File: config.mk
export PLATFORM = ihp-sg13g2
export DESIGN_NAME = hazard_scoreboard
export DESIGN_NICKNAME = d
export VERILOG_FILES = /design/src/rtl/hazard_scoreboard.sv
export SDC_FILE = /design/constraint.sdc
export NUM_CORES = 1
export LEC_CHECK = 0
export BUFFER_PORTS_ARGS = -buffer_cell sg13g2_buf_4
export CORE_ASPECT_RATIO = 0.7
export CORE_MARGIN = 20
export CORE_UTILIZATION = 35
export DETAILED_ROUTE_END_ITERATION = 10
export GPL_TIMING_DRIVEN = 1
export HOLD_SLACK_MARGIN = 0.08
export PLACE_DENSITY = 0.53
export SLEW_MARGIN = 10
export SYNTH_ARGS = -nofsm -noshare
export SYNTH_HDL_FRONTEND = slang
export SYNTH_SLANG_ARGS = --single-unit
File: constraint.sdc
create_clock -name clk -period 3 [get_ports clk]
set_input_delay 0.15 -clock clk [delete_from_list [all_inputs] [get_ports clk]]
set_output_delay 0.15 -clock clk [all_outputs]
set_load 0.1 [all_outputs]
File: src/rtl/hazard_scoreboard.sv
// Register-file scoreboard and issue controller beside the ID stage.
// Each register has a down-counter that is loaded with WB_LAT when a writer
// issues and counts down to zero on the edge where the regfile write lands.
// A reader of a register whose counter is still running holds the ID stage.
// Optional build macro: SCOREBOARD_BYPASS_EN (write-through regfile, so a
// consumer may fire once the counter has reached 1).
module hazard_scoreboard #(
  parameter int ASIZE  = 4,
  parameter int WB_LAT = 4,
  parameter int CNT_W  = 16
) (
  input  logic                    clk,
  input  logic                    rst,
  input  logic                    issue_valid,
  input  logic                    issue_wen,
  input  logic [ASIZE-1:0]        issue_waddr,
  input  logic                    src1_use,
  input  logic [ASIZE-1:0]        src1_addr,
  input  logic                    src2_use,
  input  logic [ASIZE-1:0]        src2_addr,
  input  logic                    flush,
  output logic                    stall,
  output logic                    issue_fire,
  output logic [(1<<ASIZE)-1:0]   busy_mask,
  output logic [CNT_W-1:0]        stall_cnt
);

  localparam int NREG = 1 << ASIZE;
  localparam int CW   = $clog2(WB_LAT + 1);
  localparam logic [CW-1:0] LAT_INIT = CW'(WB_LAT);

  logic [NREG-1:0] busy_next;
  logic [NREG-1:0] haz_busy;
  logic            hazard1;
  logic            hazard2;
  logic            record;

  // Hazard detection looks only at the current counter state, so an
  // instruction reading its own destination never waits on itself.
  assign hazard1    = src1_use & haz_busy[src1_addr];
  assign hazard2    = src2_use & haz_busy[src2_addr];
  assign stall      = issue_valid & (hazard1 | hazard2) & ~flush;
  assign issue_fire = issue_valid & ~stall;
  // A flushed instruction is discarded, so its write is never tracked.
  assign record     = issue_fire & issue_wen & ~flush;

  generate
    for (genvar gi = 0; gi < NREG; gi++) begin : g_reg
      logic [CW-1:0] cnt_reg;
      logic [CW-1:0] cnt_next;

      // Counter update: flush clears, an issuing writer reloads (also on
      // WAW), otherwise a running counter steps toward zero.
      always_comb begin
        cnt_next = '0;
        if (flush) begin
          cnt_next = '0;
        end else if (record && (issue_waddr == ASIZE'(gi))) begin
          cnt_next = LAT_INIT;
        end else if (cnt_reg != '0) begin
          cnt_next = cnt_reg - 1'b1;
        end
      end

      // Counter state register.
      always_ff @(posedge clk) begin
        if (rst) begin
          cnt_reg <= '0;
        end else begin
          cnt_reg <= cnt_next;
        end
      end

      assign busy_next[gi] = (cnt_next != '0);

`ifdef SCOREBOARD_BYPASS_EN
      // Write-through regfile: the last counting cycle can already forward.
      assign haz_busy[gi] = (cnt_reg > CW'(1));
`else
      assign haz_busy[gi] = (cnt_reg != '0);
`endif
    end
  endgenerate

  // Registered pending-write mask, always equal to (counter != 0).
  always_ff @(posedge clk) begin
    if (rst) begin
      busy_mask <= '0;
    end else begin
      busy_mask <= busy_next;
    end
  end

  // Saturating count of stalled cycles; flush leaves it alone.
  always_ff @(posedge clk) begin
    if (rst) begin
      stall_cnt <= '0;
    end else if (stall && (stall_cnt != {CNT_W{1'b1}})) begin
      stall_cnt <= stall_cnt + 1'b1;
    end
  end

endmodule

==> results.json, run 1 <==
{
  "setup_viol": 0,
  "cts.root.buffer_cell": "buf_8",
  "synth_simple_gate_area_share_pct": 27.4,
  "whs_ps": 110,
  "cap_viol_max_count": 0,
  "cp-end-kind": "output pin",
  "wl_per_cell_um": 25.4,
  "fin_nets": 626,
  "worstReg2RegEnd": "busy_mask[6]$_SDFF_PP0_",
  "startpoint": "g_reg[9].cnt_reg[1]$_SDFF_PP0_",
  "drt_first_pass_iters": 4,
  "fin_crit_sh_pct": 76.9,
  "path_max_fanout": 8,
  "setup_tns_ps": 0,
  "vias": 3539,
  "postSynthAreaPerCell_um2": 16.5,
  "wirelength_mm": 15.3,
  "peakVddDrop_mv": 6.06,
  "syn_area_um2": 7580,
  "detailedPlace.worstSlack_ps": 969,
  "synth-compound-area-share_pct": 13.2,
  "grt_max_degree": 17,
  "worst_pin_slew_ps": 642,
  "finalInstanceArea_um2": 9590,
  "p_leak_uw": 0.740,
  "cp-start-kind": "flip-flop",
  "r2r_cells": 10,
  "largest_reg_flops": 48,
  "hold_violations": 0,
  "fin_crit_ps": 2310,
  "clock_latency_ps": 300,
  "drive_gt1_share_pct": 12.7,
  "seqCellArea_um2": 3920,
  "r2r_slack_ps": 1060,
  "synth-xor-area-share_pct": 0.575,
  "clockBufferDepth": 2,
  "grt_pass1_wl_mm": 23.9,
  "crit_type": "flip-flop to output pin",
  "hold_depth": 3,
  "track_usage_pct": 6.11,
  "drc": 0,
  "antenna_found_initial": 0,
  "synth_largest_area_cell": "dfrbpq_1",
  "synthDistinctLibCells": 35,
  "fin_cells": 605,
  "drtAntennaViolNets": 0,
  "synthFlopType": "dfrbpq_1",
  "failed_checks": "fanout limit",
  "slew_headroom_pct": 74.4,
  "globalplace.congestion": 0.485,
  "fanout_violations": 1,
  "die-area_um2": 35200,
  "fmax_mhz": 433,
  "arrival_ps": 2160,
  "syn2layout_area_growth_pct": 26.5,
  "first_global_vias": 3690,
  "whs_endpoint": "stall_cnt[8]$_SDFFE_PP0P_",
  "post-cts-setup-buffer-count": 0,
  "multiInputGateArea_um2": 3270,
  "synthMuxAreaShare_pct": 1.92,
  "port_buffers": 52,
  "hold_class": "primary input to flip-flop",
  "grt-ovfl-total": 0,
  "synth.area.top_cells": "dfrbpq_1 52%, a21oi_1 6.5%, nor3_1 4.8%",
  "fin_ws_ps": 692,
  "clk_pin_slew_ps": 30,
  "fillCellCount": 1225,
  "yosysTopAreaCellShare_pct": 51.7,
  "initial_core_util_pct": 36.8,
  "synth-seq-cells": 80,
  "synth_comb_area_leader": "simple AND/OR/NAND/NOR gates",
  "synth_cells": 458,
  "hpwl_mm": 12.2,
  "fin_skew_ps": 5.56,
  "slowest_delay_ps": 210,
  "antenna_cells": 0,
  "cts_inserted_buffers": 17,
  "cp_slowest_cell": "nor2_1",
  "ys_seq_area_share_pct": 51.7,
  "power.density_nw_per_um2": 282,
  "die_w_um": 216,
  "coreArea_um2": 20600,
  "r2r_start": "g_reg[9].cnt_reg[1]$_SDFF_PP0_",
  "dr.first_iter.drc_count": 140,
  "outcome": "finished, violations left",
  "post_cts_resized": 0,
  "cts_tree": "done",
  "hold_buffers": 1,
  "crit_required_ps": 2850,
  "cts_max_level": 4,
  "place_area_um2": 8820,
  "mostFrequentLayoutCells": "80 x dfrbpq_1, 80 x tiehi, 54 x a21oi_1, 52 x buf_4, 40 x nor3_1",
  "dp.cells": 587,
  "slew_violations": 0,
  "path_cells": "nor2_1, a221oi_1, or3_1, o21ai_1, nor2_1, nor2_2, buf_1, buf_1, nor2b_1, nor2b_1, buf_4",
  "num_tap_cells": 0,
  "grt_setup_unrepaired": "no",
  "clock_sinks": 80,
  "ys.warnings.count": 1,
  "rows": 31,
  "avgViaCountPerCell": 5.85,
  "min_from": "rst",
  "io_pins": 53,
  "die_y_um": 163
}
## metrics by stage
step	power, uW	util (%)
after floorplan	1540	-
after global placement	1570	42.8
after CTS	2730	46.6
after global routing	2780	46.6
after detailed placement	1570	42.8
final	2700	46.6
## Yosys cell counts, drive strengths merged, types with 4 or more instances
cell and count:
a21oi 55, a221oi 7, and2 8, and3 11, and4 13, buf 25, dfrbpq 80, inv 24
mux2 8, nand2 9, nand2b 7, nand3 20, nand3b 4, nand4 13, nor2 39, nor2b 17
nor3 41, nor4 20, o21ai 36, or2 7, or3 4
## power breakdown
part	switching [uW]	internal, uW
Clock	343	797
Combinational	79.3	36.1
Sequential	1.24	1450
## cell type report
class	count	share of cell area (%)
flip-flops and latches	80	40.9
repair buffers	76	9.79
multi-input cells	328	34.1
clock buffers	17	7.82
tie cells	80	6.06
inverters	24	1.36
## worst max path at each step
stage                             to  slack (ps)  depth (start not counted)
after floorplan           issue_fire         620                         11
after global placement    issue_fire        1010                         13
after detailed placement  issue_fire         970                         13
after CTS                 issue_fire         700                         11
after global routing      issue_fire         510                         11
final                     issue_fire         690                         11
## cell families (layout without fill, tap and decap cells)
| family | after synthesis | in the layout |
|---|---|---|
| buffers and inverters | 49 | 117 |
| AOI/OAI and AO/OA | 104 | 104 |
| DFF | 80 | 80 |
| other | 1 | 80 |
| and+or+nand+nor | 213 | 213 |
| xor gates and xnor gates | 3 | 3 |
| muxes | 8 | 8 |
## critical path, delay by kind of cell, from the launching register on
kind / cells / cell delay [ps]
compound gates: 2 / 320
buf+inv: 3 / 560
flops: 1 / 190
simple gates: 6 / 790
## per-layer routing
layer	routed length [um]	vias up	track usage [%]	share of wire (%)
Metal1	-	1930	-	-
Metal2	7650	1565	13.5	50
Metal3	7460	41	11.1	49
Metal4	226	3	0.0884	1.5
Metal5	8	-	0	0.052
(Power assumes the default switching activity.)
==> run 2, diff against run 1 <==
- ABC_AREA: not set -> 1
- clock period: 3 -> 2.2 ns (I/O delays scaled with it)
==> run 2 against run 1 <==
Compared with the run above: combinational power is 30% higher; first-iteration DRC count down 8.6%; register-to-register slack worse by 770 ps; sequential cell count did not move; design area up 0.74%; core utilization up 0.47 points; critical path depth grew 1; highest routed layer is now Metal4; largest cell class unchanged; the run still ends with fanout limit unresolved; clock power up 35%; clock skew decreased by 1.8 ps; via count is 3.0% lower.
==> results.json, run 2 <==
{
  "hold_violations": 0,
  "ys_seq_area_share_pct": 51.8,
  "min_from": "issue_waddr[3]",
  "grt_use_metal2_pct": 12.0,
  "hpwl_mm": 12.2,
  "globalplace.congestion": 0.520,
  "cp-start-kind": "flip-flop",
  "dr.first_iter.drc_count": 128,
  "hold_depth": 5,
  "syn2layout_area_growth_pct": 27.5,
  "power.density_nw_per_um2": 380,
  "p_leak_uw": 0.726,
  "outcome": "finished, violations left",
  "yosysMostFrequentCell": "nand2_1",
  "drt_first_pass_iters": 4,
  "slew_headroom_pct": 88.9,
  "power.total_uw": 3670,
  "initial_core_util_pct": 36.9,
  "fmax_mhz": 523,
  "fin_crit_ps": 1910,
  "die_y_um": 163,
  "crit_required_ps": 2370,
  "antenna_found_initial": 0,
  "grt_setup_unrepaired": "no",
  "wl_per_cell_um": 21.9,
  "drive_gt1_share_pct": 14.7,
  "slew_violations": 0,
  "coreArea_um2": 20500,
  "worst_pin_slew_ps": 279,
  "worstReg2RegEnd": "busy_mask[13]$_SDFF_PP0_",
  "metal3_usage_pct": 11.6,
  "track_usage_pct": 5.93,
  "cts.root.buffer_cell": "buf_8",
  "r2r_start": "g_reg[9].cnt_reg[0]$_SDFF_PP0_",
  "wirelength_mm": 14.7,
  "die-area_um2": 35200,
  "avgViaCountPerCell": 5.11,
  "clk_pin_slew_ps": 30,
  "cts_inserted_buffers": 17,
  "hold_class": "primary input to flip-flop",
  "synthTopCellsByCount": "93 x nand2_1, 80 x dfrbpq_1, 76 x nand3_1",
  "clock_latency_ps": 300,
  "arrival_ps": 2080,
  "grt-ovfl-total": 0,
  "r2r_slack_ps": 290,
  "setup_tns_ps": 0,
  "syn_area_um2": 7570,
  "rows": 31,
  "fin_skew_ps": 3.80,
  "fin_nets": 693,
  "largest_reg_flops": 48,
  "synth.area.top_cells": "dfrbpq_1 52%, nand3_1 9.1%, nand2_1 8.9%",
  "grt_pass1_wl_mm": 23.2,
  "peakVddDrop_mv": 16.8,
  "die_w_um": 216,
  "io_pins": 53,
  "use_metal4_pct": 0.0633,
  "mostFrequentLayoutCells": "93 x nand2_1, 80 x dfrbpq_1, 80 x tiehi, 76 x nand3_1, 74 x inv_1",
  "first_global_vias": 3666,
  "num_tap_cells": 0,
  "fillCellCount": 1262,
  "setup_viol": 0,
  "path_max_fanout": 8,
  "crit_type": "flip-flop to flip-flop",
  "clock_sinks": 80,
  "vias": 3433,
  "yosysTopAreaCellShare_pct": 51.8,
  "whs_endpoint": "g_reg[15].cnt_reg[2]$_SDFF_PP0_",
  "cp-end-kind": "flip-flop",
  "postSynthAreaPerCell_um2": 14.5,
  "clockBufferDepth": 2,
  "cts_max_level": 4,
  "synth_cells": 521,
  "grt-busiest-layer": "Metal2",
  "synthDistinctLibCells": 29,
  "synth_largest_area_cell": "dfrbpq_1",
  "drc": 0,
  "r2r_cells": 12,
  "final_common_cell": "nand2_1",
  "synth-seq-cells": 80,
  "drtAntennaViolNets": 0,
  "fin_crit_sh_pct": 87.0,
  "ys.warnings.count": 1,
  "cts_tree": "done",
  "failed_checks": "fanout limit",
  "post_cts_resized": 0,
  "antenna_cells": 0,
  "grt_max_degree": 17,
  "synthFlopType": "dfrbpq_1",
  "port_buffers": 52,
  "cap_viol_max_count": 0,
  "fanout_violations": 1
}
==> run 2: cell types whose count changed after synthesis, moves of 16 or more <==
cell | before | now
nor2_1 | 38 | 68
inv_1 | 24 | 74
a21oi_1 | 54 | 14
nand3_1 | 20 | 76
nor3_1 | 40 | 18
o21ai_1 | 36 | 20
nor4_1 | 19 | 0
nand2_1 | 8 | 93
==> run 2: cell type report <==
class / count / area, um^2 / area share, %
clock buffers: 17 / 749 / 7.76
inverters: 80 / 454 / 4.70
multi-input cells: 347 / 3060 / 31.6
flip-flops and latches: 80 / 3920 / 40.6
tie cells: 80 / 581 / 6.01
repair buffers: 68 / 898 / 9.30
==> run 2: report_power, final <==
group	internal (uW)	switching [uW]
sequential	1970	1.45
combinational	48.2	101
clock	1090	456
total	3110	559
==> run 2: critical path, stage by stage (launching register included) <==
cell	delay [ps]
dfrbpq_1	200
nor3_1	260
nand2_1	110
nand3_1	60
nand2_1	60
nand2_1	40
nand3_1	70
nand3_1	80
nand3_1	230
nor2b_2	210
nand3_1	270
nand3_1	110
nand3_1	100
==> run 2: per-stage QoR <==
| step | std cells | setup slack (ps) | hold WS [ps] | util (%) | area, um^2 |
|---|---|---|---|---|---|
| after floorplan | 600 | 314 | 324 | - | 8140 |
| after global placement | 652 | 329 | 300 | 43.1 | 8860 |
| after detailed placement | 652 | 289 | 303 | 43.1 | 8860 |
| after CTS | 672 | 280 | 121 | 47.0 | 9660 |
| after global routing | 672 | 23.0 | 154 | 47.0 | 9660 |
| final | 672 | 287 | 144 | 47.0 | 9660 |
==> run 2: logic make-up (layout without fill, tap and decap cells) <==
family                    count (synthesis)  in the layout  synth area share, %
DFF                                      80             80                 51.8
AOI/OAI and AO/OA                        37             37                 4.65
buffers and inverters                    93            165                 7.79
xor gates and xnor gates                 16             16                 3.07
and+or+nand+nor                         294            294                 32.6
other                                     1             80               0.0959
==> run 2: worst max-delay path by stage <==
| stage | startpoint | to | slack [ps] | cells after the start |
|---|---|---|---|---|
| 3_5_place_dp | g_reg[9].cnt_reg[0]$_SDFF_PP0_ | busy_mask[13]$_SDFF_PP0_ | 290 | 12 |
| 6_report | g_reg[9].cnt_reg[0]$_SDFF_PP0_ | busy_mask[13]$_SDFF_PP0_ | 290 | 12 |
| 3_3_place_gp | stall_cnt[2]$_SDFFE_PP0P_ | stall_cnt[10]$_SDFFE_PP0P_ | 330 | 18 |
| 5_1_grt | g_reg[9].cnt_reg[0]$_SDFF_PP0_ | busy_mask[13]$_SDFF_PP0_ | 20 | 13 |
| 4_1_cts | stall_cnt[2]$_SDFFE_PP0P_ | stall_cnt[9]$_SDFFE_PP0P_ | 280 | 18 |
| 2_1_floorplan | stall_cnt[2]$_SDFFE_PP0P_ | stall_cnt[8]$_SDFFE_PP0P_ | 310 | 17 |
==> run 2: what timing repair did <==
action,4_1_cts,5_1_grt
hold endpoints to repair,7,0
setup endpoints to repair,0,0
setup buffers,0,0
hold buffers,3,0
==> run 2: routing by layer <==
metal / up-vias / wire, um
Metal1: 1930 / -
Metal2: 1471 / 6770
Metal3: 32 / 7720
Metal4: 0 / 199
Metal5: - / 0
==> run 3, diff against run 2 <==
- CELL_PAD_IN_SITES_DETAIL_PLACEMENT: not set -> 1
- CELL_PAD_IN_SITES_GLOBAL_PLACEMENT: not set -> 1
- PLACE_DENSITY: 0.53 -> 0.65
==> run 3 against run 2 <==
Compared with the run above: clock power about the same; clock skew about the same; the run still ends with fanout limit unresolved; largest power group unchanged; register-to-register slack about the same; largest cell class unchanged; combinational power about the same; sequential cell count unchanged; highest routed layer unchanged.
==> results.json, run 3 (synthesis gave the netlist of run 2 again) <==
{
  "use_metal4_pct": 0,
  "fin_skew_ps": 4.13,
  "die-area_um2": 35200,
  "rows": 31,
  "clockBufferDepth": 2,
  "num_tap_cells": 0,
  "clock_latency_ps": 300,
  "setup_viol": 0,
  "largest_reg_flops": 48,
  "arrival_ps": 2080,
  "power.total_uw": 3670,
  "grt_pass1_wl_mm": 24.8,
  "hold_depth": 4,
  "failed_checks": "fanout limit",
  "port_buffers": 52,
  "hold_violations": 0,
  "outcome": "finished, violations left",
  "post_cts_resized": 0,
  "worst_pin_slew_ps": 394,
  "antenna_found_initial": 0,
  "drive_gt1_share_pct": 14.8,
  "first_global_vias": 3763,
  "vias": 3487,
  "peakVddDrop_mv": 10.5,
  "power.density_nw_per_um2": 381,
  "slew_headroom_pct": 84.3,
  "grt-ovfl-total": 0,
  "hpwl_mm": 13.1,
  "fin_crit_sh_pct": 87.1,
  "clk_pin_slew_ps": 30,
  "cts.root.buffer_cell": "buf_8",
  "grt_max_degree": 17,
  "initial_core_util_pct": 36.9,
  "cap_viol_max_count": 0,
  "track_usage_pct": 6.29,
  "fmax_mhz": 522,
  "path_max_fanout": 8,
  "die_w_um": 216,
  "fin_nets": 691,
  "place_area_um2": 8860,
  "antenna_cells": 0,
  "grt_setup_unrepaired": "no",
  "drtAntennaViolNets": 0,
  "finalInstanceArea_um2": 9620,
  "crit_required_ps": 2360,
  "dr.first_iter.drc_count": 97,
  "cp-start-kind": "flip-flop",
  "io_pins": 53,
  "coreArea_um2": 20500,
  "hold_class": "primary input to flip-flop",
  "cts_inserted_buffers": 17,
  "die_y_um": 163,
  "drc": 0,
  "fin_crit_ps": 1920,
  "syn2layout_area_growth_pct": 27.1,
  "hold_buffers": 1,
  "grt-busiest-layer": "Metal2",
  "r2r_cells": 12,
  "setup_tns_ps": 0,
  "crit_type": "flip-flop to flip-flop",
  "p_leak_uw": 0.674,
  "wirelength_mm": 15.7,
  "cp-end-kind": "flip-flop",
  "post-cts-setup-buffer-count": 0,
  "mostFrequentLayoutCells": "93 x nand2_1, 80 x dfrbpq_1, 80 x tiehi, 76 x nand3_1, 74 x inv_1",
  "avgViaCountPerCell": 5.20,
  "metal3_usage_pct": 11.5,
  "cts_tree": "done",
  "grt_use_metal2_pct": 13.8,
  "drt_first_pass_iters": 4,
  "cts_max_level": 4,
  "clock_sinks": 80,
  "wl_per_cell_um": 23.4,
  "slew_violations": 0,
  "globalplace.congestion": 0.506,
  "final_common_cell": "nand2_1",
  "fanout_violations": 1
}
[run 3: where the power goes]
group / total, uW / switching, uW / internal (uW)
Combinational: 148 / 101 / 46.3
Clock: 1550 / 460 / 1090
Sequential: 1970 / 1.47 / 1970
[run 3: critical path, cell delays in order, from the launching register on]
cell,delay [ps]
dfrbpq_1,200
nor3_1,350
nand2_1,130
nand3_1,60
nand2_1,70
nand2_1,50
nand3_1,90
nand3_1,90
nand3_1,130
nor2b_2,200
nand3_1,210
nand3_1,110
nand3_1,100
[run 3: area by class of cell]
cell class / count / area, um^2
Fill cell: 1443 / 10900
Multi-Input combinational cell: 347 / 3060
Inverter: 80 / 454
Sequential cell: 80 / 3920
Clock buffer: 17 / 749
Tie cell: 80 / 581
Timing Repair Buffer: 66 / 865
[run 3: worst paths after layout]
kind | from | slack, ps | end
worst max register to register | g_reg[9].cnt_reg[0]$_SDFF_PP0_ | 280 | busy_mask[14]$_SDFF_PP0_
worst min register to register | stall_cnt[5]$_SDFFE_PP0P_ | 300 | stall_cnt[5]$_SDFFE_PP0P_
worst max-delay path | g_reg[9].cnt_reg[0]$_SDFF_PP0_ | 280 | busy_mask[14]$_SDFF_PP0_
worst min-delay path | flush | 90 | g_reg[8].cnt_reg[0]$_SDFF_PP0_
[run 3: routing by layer]
metal / routed length (um) / vias to the layer above
Metal1: - / 1925
Metal2: 7720 / 1539
Metal3: 7860 / 23
Metal4: 121 / 0
Metal5: 0 / -
[run 3: through the flow]
step | utilization, % | setup slack (ps) | cells | hold slack (ps)
2_1_floorplan | - | 314 | 600 | 324
3_3_place_gp | 43.1 | 322 | 652 | 302
3_5_place_dp | 43.1 | 264 | 652 | 298
4_1_cts | 46.9 | 254 | 670 | 84.6
5_1_grt | 46.9 | 42.7 | 670 | 86.3
6_report | 46.9 | 283 | 670 | 87.6
